### src/rtl/toggle_debouncer.sv
// Push-button debouncer: two-flop synchronizer feeding a four-state qualification FSM.
// Emits a one-cycle t pulse on every accepted press and tracks the debounced level.
module toggle_debouncer #(
  parameter int STABLE_CNT = 50000,
  parameter int CNT_W      = 16
) (
  input  logic       clk,
  input  logic       rst,
  input  logic       btn,
  output logic       t,
  output logic       level,
  output logic       busy,
  output logic [1:0] fsm_state
);

  typedef enum logic [1:0] {
    IDLE_LOW  = 2'd0,
    QUAL_HIGH = 2'd1,
    IDLE_HIGH = 2'd2,
    QUAL_LOW  = 2'd3
  } state_t;

  localparam logic [CNT_W-1:0] LAST = CNT_W'(STABLE_CNT - 1);

  logic             sync1;
  logic             sync2;
  state_t           state;
  state_t           state_n;
  logic [CNT_W-1:0] cnt;
  logic [CNT_W-1:0] cnt_n;
  logic             t_n;
  logic             level_n;

  always_ff @(posedge clk or negedge rst) begin
    if (!rst) begin
      sync1 <= 1'b0;
      sync2 <= 1'b0;
    end else begin
      sync1 <= btn;
      sync2 <= sync1;
    end
  end

  always_ff @(posedge clk or negedge rst) begin
    if (!rst) begin
      state <= IDLE_LOW;
      cnt   <= '0;
      t     <= 1'b0;
      level <= 1'b0;
    end else begin
      state <= state_n;
      cnt   <= cnt_n;
      t     <= t_n;
      level <= level_n;
    end
  end

  // Any opposite sample while qualifying drops back to the idle state; the count restarts from zero.
  always_comb begin
    state_n = state;
    cnt_n   = cnt;
    t_n     = 1'b0;
    level_n = level;
    case (state)
      IDLE_LOW: begin
        if (sync2) begin
          state_n = QUAL_HIGH;
          cnt_n   = '0;
        end
      end
      QUAL_HIGH: begin
        if (!sync2) begin
          state_n = IDLE_LOW;
          cnt_n   = '0;
        end else if (cnt == LAST) begin
          state_n = IDLE_HIGH;
          cnt_n   = '0;
          level_n = 1'b1;
          t_n     = 1'b1;
        end else begin
          cnt_n = cnt + CNT_W'(1);
        end
      end
      IDLE_HIGH: begin
        if (!sync2) begin
          state_n = QUAL_LOW;
          cnt_n   = '0;
        end
      end
      QUAL_LOW: begin
        if (sync2) begin
          state_n = IDLE_HIGH;
          cnt_n   = '0;
        end else if (cnt == LAST) begin
          state_n = IDLE_LOW;
          cnt_n   = '0;
          level_n = 1'b0;
        end else begin
          cnt_n = cnt + CNT_W'(1);
        end
      end
      default: begin
        state_n = IDLE_LOW;
        cnt_n   = '0;
      end
    endcase
  end

  assign busy      = (state == QUAL_HIGH) || (state == QUAL_LOW);
  assign fsm_state = state;

endmodule

### config.mk
export PLATFORM = asap7
export DESIGN_NAME = toggle_debouncer
export DESIGN_NICKNAME = d
export VERILOG_FILES = /design/src/rtl/toggle_debouncer.sv
export SDC_FILE = /design/constraint.sdc
export NUM_CORES = 1
export LEC_CHECK = 0
export ABC_AREA = 1
export BUFFER_PORTS_ARGS = -buffer_cell BUFx2_ASAP7_75t_R
export CORE_UTILIZATION = 45
export CORNER = WC
export CTS_CLUSTER_DIAMETER = 25
export DETAILED_ROUTE_END_ITERATION = 10
export PLACE_DENSITY = 0.65
export SYNTH_ARGS = -nofsm -noshare
export SYNTH_HDL_FRONTEND = slang
export SYNTH_SLANG_ARGS = --single-unit
### constraint.sdc
# times in ps, capacitances in fF
create_clock -name clk -period 470 [get_ports clk]
set_input_delay 23.5 -clock clk [delete_from_list [all_inputs] [get_ports clk]]
set_output_delay 23.5 -clock clk [all_outputs]
set_load 1 [all_outputs]
* Yosys cells after proc, flatten, opt, wreduce, memory -nomap -nowiden
Index checks and enable logic that the tools add are counted.
Word-level totals: input bits 3, output and inout bits 5, register bits 22
Operators by class: eq/ne operators 12, reductions and logical operators 6, add/sub/neg operators 1, multiplexer cells 21
Operators by type and width (number):
- $mux 16 | 5
- $pmux 16 s4 | 1
- $add 16x1->16 const B | 1
- $eq 16x16->1 const B | 1
- $mux 2 | 6
- $ne 2x2->1 const B | 6
- $pmux 2 s4 | 1
- $mux 1 | 7
- $ne 3x3->1 const B | 2
- $reduce_and 5->1 | 1
- $eq 2x2->1 const B | 2
- $reduce_and 4->1 | 1
- $eq 2x1->1 const B | 1
- $logic_not 2->1 | 1
- $pmux 1 s2 | 1
- $reduce_and 2->1 | 1
- $reduce_bool 2->1 | 1
- $logic_or 1x1->1 | 1

* Longest topological paths before layout
Gate-level depths: netlist (run 1).
depth after elaboration 4, mapped depth 9, gate-level depth less buffers 8

* Least setup slack after synthesis (run 1)
Ideal clock, no wire load.
path kind register -> register, start point register cnt[11], end point register cnt[15], library setup time 39.1 ps, cell stages (with the launch flop) 9, buffers on the path 1, clock period less this slack 388.6 ps, setup slack 81.4 ps, arrival 349.5 ps, cell sequence DFFASRHQNx1 > NAND2x1 > NOR2x1 > NAND2x1 > OAI21x1 > INVx3 > BUFx6f > AOI21x1 > OAI21x1
On the way: cells in the longest elaborated chain, start to end 4
Ends and longest elaborated chain:
- start: declaration | RTL line 29 | logic [CNT_W-1:0] cnt;
- start signal: assignment | RTL line 52 | cnt <= cnt_n;
- $add 16x1->16 or $eq 16x16->1 (tied branches)
- $mux 16 * | RTL line 75, 94
- $mux 16, on equally long branches | RTL line 91, 72
- $pmux 16 s4 * | RTL line 64 | case (state)
Mark *: on every way between the ends. The rest lies on a longest branch, timed or not. A chain may end at the register's enable or synchronous reset.

* Final worst setup path (run 1)
start point register cnt[0], end point register cnt[9]
The elaborated chain is that of the path after synthesis.

==> flow_summary.ini, run 1 <==
[setup_path]
critical_path_class = reg -> reg
slowest_delay_ps = 133
cp_common_cell = NAND2x1
end_kind = flop
rrSetupSlack_ps = 65
start_kind = flop
cp_data_arrival_time_ps = 447
cp_slowest_cell = DFFASRHQNx1
critPathTopFamily = simple AND/OR/NAND/NOR gates
worst-path-buf-inv = 0
path_max_fanout = 5
cp.required_ps = 512
crit_path_cell_trace = NOR2x2 -> NAND2x1 -> NOR2x1 -> NAND2x1 -> XOR2x2 -> OAI22x1

[power]
p_leak_nw = 229
power_frac_comb_pct = 47.4
cellPowerDensity_nw_per_um2 = 4790
power.internal_w = 0.0000572
total_power_w = 0.000114
swShare_pct = 49.7
seqPwrFrac_pct = 35.1
netSwitchingPower_w = 0.0000567
vdd_drop_max_mv = 1.07
power.share.clock_pct = 17.5

[placement]
portBuffers = 7
dpl_cell_area_sq_um = 23.2
dp_hpwl_um = 249
gp_congestion = 0.486
place_ws_ps = 71.5

[route]
drt_first_pass_iters = 3
via_per_inst = 5.61
wl_per_cell_um = 1.37
dr.first_iter.drc_count = 12
dr_wl_m4_um = 21
wl_m3_um = 161
drc = 0
m2_length_um = 125
num_vias = 1297
wirelength_um = 316
drtAntennaViolNets = 0

[synthesis]
syn-instance-count = 148
synth_fa_ha_area_share_pct = 0
synth-simple-area-share_pct = 29.7
synth_top_cell_area_share_pct = 40.4
ys_types = 28
syn_avg_cell_area_sq_um = 0.139
yosysWarnings = 1
ys_ff_latch = 22
synth_compound_area_share_pct = 16.2
synthTopCellsByArea = DFFASRHQNx1, NAND2x1, NOR2x1
syn_area_sq_um = 20.6
synthXorXnorAreaFrac_pct = 6.29
synth_seq_area_share_pct = 40.4
synth_comb_area_leader = simple AND/OR/NAND/NOR gates
yosys.area.top_type = DFFASRHQNx1

[layout]
final_layout_size_suffix_gt1_share_pct = 26.2
multi_input_area_sq_um = 10.8
diodes = 0
layout_common_cells = DFFASRHQNx1, TIEHIx1, INVx1
syn_to_final_growth_pct = 15.5
nets = 187
final_area_sq_um = 23.8
fillCellCount = 242
seqCellArea_sq_um = 8.34

[timing]
fin_crit_ps = 405
setup_ws_ps = 65.0
setup_viol = 0
finalCritPeriodShare_pct = 86.2
hold_viol = 0
rsz0062_at_grt = false
skew_ps = 7.86
tightest_slew_ps = 149
setup_tns_ps = 0
max_freq_ghz = 2.47
slew_viol_final = 0
max-slew-margin-rel_pct = 53.6
holdWs_ps = 6.05

[global_route]
grt_use_total_pct = 5.56
globalRoute.busiestLayer = M2
use_m3_pct = 11.2
grt_first_pass_wirelength_um = 536
grtUsagem4_pct = 1.02
globalRouteOverflowTotal = 0
grt_max_degree = 23
use_m2_pct = 12.8
grt_pass1_vias = 1218

[cts]
cts_num_sinks = 22
cts_buffer_depth = 2
htree_num_levels = 1
cts_tree = built
root_buffer = BUFx2
cts.reportedPaths.clkPinSlew_ps = 63
numCtsBuffers = 3
clk_latency_ps = 73

[hold_path]
hp-class = in -> async

[die]
die_h_um = 8.77
core_area_sq_um = 43.4
ioPinCount = 8
dieArea_sq_um = 77.0
rows = 24
initial_core_util_pct = 47.6
die_w_um = 8.77

[outcome]
status = complete, no violations

[job]
cap_violations = 0
==> registers in the layout (all words and copies together), names as in the netlist <==
name       cells
sync1          1
t              1
sync2          1
fsm_state      2
cnt           16
level          1
==> cell type report <==
cell class	instances	share of cell area (%)
Timing Repair Buffer	13	3.98
Multi-Input combinational cell	98	45.2
Sequential cell	22	35.0
Clock buffer	3	0.917
Inverter	24	4.71
Tap cell	48	5.87
Clock inverter	1	0.306
Tie cell	22	4.04
==> layer usage <==
metal  part of all wire (%)  vias up
M2                       40      721
M6                        0        0
M3                       51       57
M5                      2.5        0
M7                        0        -
M4                      6.6        9
M1                        -      510
==> worst paths after layout <==
path                       startpoint     end  cells past startpoint
hold reg to reg                 sync1   sync2                      1
max in group asynchronous         rst  cnt[7]                      3
setup / recovery               cnt[0]  cnt[9]                      6
min in group clk                  btn   sync1                      4
hold / removal                    rst  cnt[9]                      3
setup reg to reg               cnt[0]  cnt[9]                      6
==> synth_stat cells (all sizes together) <==
cell type	n
XOR2	5
AO21	3
NOR2	21
NAND3	1
XNOR2	3
OAI21	10
OAI22	5
AOI21	3
OR3	2
OA21	5
AND2	6
NAND2	22
AND4	2
AO22	2
BUF	3
INV	24
TIEHI	1
NOR3	1
DFFASRHQN	22
AND3	7
==> through the flow <==
stage | utilization [%] | instances
6_report | 54.9 | 231
4_1_cts | 54.9 | 231
3_3_place_gp | 53.4 | 222
5_1_grt | 54.9 | 231
3_5_place_dp | 53.4 | 222
2_1_floorplan | - | 169
==> worst reg2reg max path: stages, from the launching register on <==
cell,delay (ps)
DFFASRHQNx1,133
NOR2x2,38
NAND2x1,58
NOR2x1,48
NAND2x1,31
XOR2x2,46
OAI22x1,20
==> cells by family after synthesis <==
family / Yosys count
flip-flops: 22
XOR/XNOR: 8
buffers and inverters: 27
other: 1
AO/OA/AOI/OAI: 28
AND/OR/NAND/NOR: 62
==> power groups by stage <==
stage / logic, W / clock network (W) / registers [W]
2_1_floorplan: 0.0000517 / 0 / 0.0000383
3_3_place_gp: 0.0000533 / 0 / 0.0000407
3_5_place_dp: 0.0000539 / 0 / 0.0000410
4_1_cts: 0.0000547 / 0.0000203 / 0.0000401
5_1_grt: 0.0000577 / 0.0000214 / 0.0000404
6_report: 0.0000541 / 0.0000200 / 0.0000400
==> timing repair <==
action	4_1_cts	5_1_grt
endpoints found under the hold margin	23	0
setup buffers	0	0
gates resized for setup	0	0
hold buffers	5	0
No activity file was read; power rests on OpenSTA's default activity.
==> run 2, diff against run 1 <==
--- a/config.mk
+++ b/config.mk
@@ -13,3 +13,3 @@
 export DETAILED_ROUTE_END_ITERATION = 10
-export PLACE_DENSITY = 0.65
+export PLACE_DENSITY = 0.69
 export SYNTH_ARGS = -nofsm -noshare
--- a/constraint.sdc
+++ b/constraint.sdc
@@ -4,2 +4,2 @@
 set_output_delay 23.5 -clock clk [all_outputs]
-set_load 1 [all_outputs]
+set_load 10 [all_outputs]
==> run 2 against run 1 <==
Sequential share of layout area unchanged. Cell area unchanged. Worst hold slack improved by 0.77 ps. Clock skew decreased by 0.71 ps. Global-route usage decreased by 0.34 points. Non-clock buffer count unchanged. Critical path type unchanged. Critical endpoint is now cnt[7]. Largest power group unchanged.
==> flow_summary.ini, run 2 (synthesized netlist as in run 1, its figures left out) <==
[outcome]
status = complete, no violations

[setup_path]
r2r_cells = 6
critPathTopFamily = simple AND/OR/NAND/NOR gates
cp_data_arrival_time_ps = 448
crit_path_cell_trace = NOR2x2 -> NAND2x1 -> NOR2x1 -> NAND2x1 -> XNOR2x2 -> OAI22x1
timing.rr.start = cnt[0]
rrSetupSlack_ps = 62
regToRegEndpoint = cnt[7]
path_max_fanout = 5
slowest_delay_ps = 131
path_depth = 6
start_kind = flop
critical_path_class = reg -> reg
end_kind = flop
cp_common_cell = NAND2x1
cp.required_ps = 510
cp_slowest_cell = DFFASRHQNx1
worst-path-buf-inv = 0

[global_route]
grt_use_total_pct = 5.22
grt_max_degree = 23
grt_pass1_vias = 1191
grt_first_pass_wirelength_um = 518
globalRouteOverflowTotal = 0

[layout]
top_register = cnt
layout_common_cells = DFFASRHQNx1, TIEHIx1, INVx1
nets = 187
diodes = 0
final_area_sq_um = 23.8
syn_to_final_growth_pct = 15.5
final_layout_size_suffix_gt1_share_pct = 26.2
largest_reg_flops = 16

[route]
wl_m3_um = 149
wl_per_cell_um = 1.32
num_vias = 1292
dr_wl_m4_um = 19
drc = 0
m2_length_um = 129
wirelength_um = 305
dr.first_iter.drc_count = 8
via_per_inst = 5.59
drt_first_pass_iters = 2
drtAntennaViolNets = 0

[cts]
cts_tree = built
root_buffer = BUFx2
numCtsBuffers = 3
cts.reportedPaths.clkPinSlew_ps = 61
cts_num_sinks = 22
htree_num_levels = 1
cts_buffer_depth = 2
clk_latency_ps = 72
cts_setup_buffers = 0

[timing]
fin_crit_ps = 408
slew_viol_final = 0
skew_ps = 7.15
setup_viol = 0
rsz0062_at_grt = false
finalCritPeriodShare_pct = 86.8
hold_viol = 0
tightest_slew_ps = 148
setup_tns_ps = 0
max_freq_ghz = 2.45
max-slew-margin-rel_pct = 53.6

[die]
rows = 24
die_h_um = 8.77
ioPinCount = 8
die_w_um = 8.77
core_area_sq_um = 43.4
initial_core_util_pct = 47.6
dieArea_sq_um = 77.0

[power]
vdd_drop_max_mv = 1.78
cellPowerDensity_nw_per_um2 = 5220
p_leak_nw = 229

[placement]
dpl_cell_area_sq_um = 23.2
portBuffers = 7
dp_hpwl_um = 239
gp_congestion = 0.487

[job]
cap_violations = 0

[hold_path]
hp-class = in -> async
==> run 2: cell counts in the layout (fill, tap and decap cells not counted) <==
Identical to the previous run, type by type.
==> run 2: layout make-up <==
| cell class | instances | area [sq um] |
|---|---|---|
| fill | 234 | 19.6 |
| clock inverter | 1 | 0.0729 |
| multi-input combinational | 98 | 10.8 |
| inverter | 24 | 1.12 |
| timing repair buffer | 13 | 0.948 |
| tap | 48 | 1.40 |
| sequential | 22 | 8.34 |
| clock buffer | 3 | 0.219 |
| tie | 22 | 0.962 |
==> run 2: worst max-delay path by stage <==
| stage | startpoint | to | slack, ps |
|---|---|---|---|
| 2_1_floorplan | cnt[11] | cnt[15] | 81 |
| 3_3_place_gp | cnt[0] | cnt[9] | 76 |
| 3_5_place_dp | cnt[0] | cnt[9] | 72 |
| 4_1_cts | cnt[0] | cnt[11] | 64 |
| 5_1_grt | cnt[1] | cnt[11] | 40 |
| 6_report | cnt[0] | cnt[7] | 62 |
==> run 2: what timing repair did <==
action,in CTS,in global routing
hold endpoints to repair,23,0
hold buffers,5,0
gates resized for setup,0,0
==> run 2: through the flow <==
stage	cells	setup WS, ps	power [W]	hold WS (ps)	util, %
2_1_floorplan	169	81.4	0.000101	-4.75	-
3_3_place_gp	222	75.9	0.000105	30.3	53.4
3_5_place_dp	222	72.0	0.000106	30.7	53.4
4_1_cts	231	63.8	0.000126	8.24	54.9
5_1_grt	231	39.5	0.000129	7.54	54.9
6_report	231	62.1	0.000124	6.81	54.9
==> run 2: tightest hold or removal path, cell delays in order <==
cell	delay, ps
BUFx2	19
BUFx2	23
BUFx2	74
==> run 2: report_power, final <==
| group | switching [W] | leakage, nW | internal (W) |
|---|---|---|---|
| Sequential | 0.00000715 | 42.6 | 0.0000326 |
| Clock | 0.0000137 | 3.89 | 0.00000594 |
| Combinational | 0.0000460 | 183 | 0.0000188 |
==> run 2: routing by layer <==
metal	vias up	global-route usage (%)	part of all wire (%)
M1	511	-	-
M2	720	12.0	42
M3	53	10.5	49
M4	8	1.23	6.2
M5	0	1.63	2.3
M6	0	0	0
M7	-	0	0
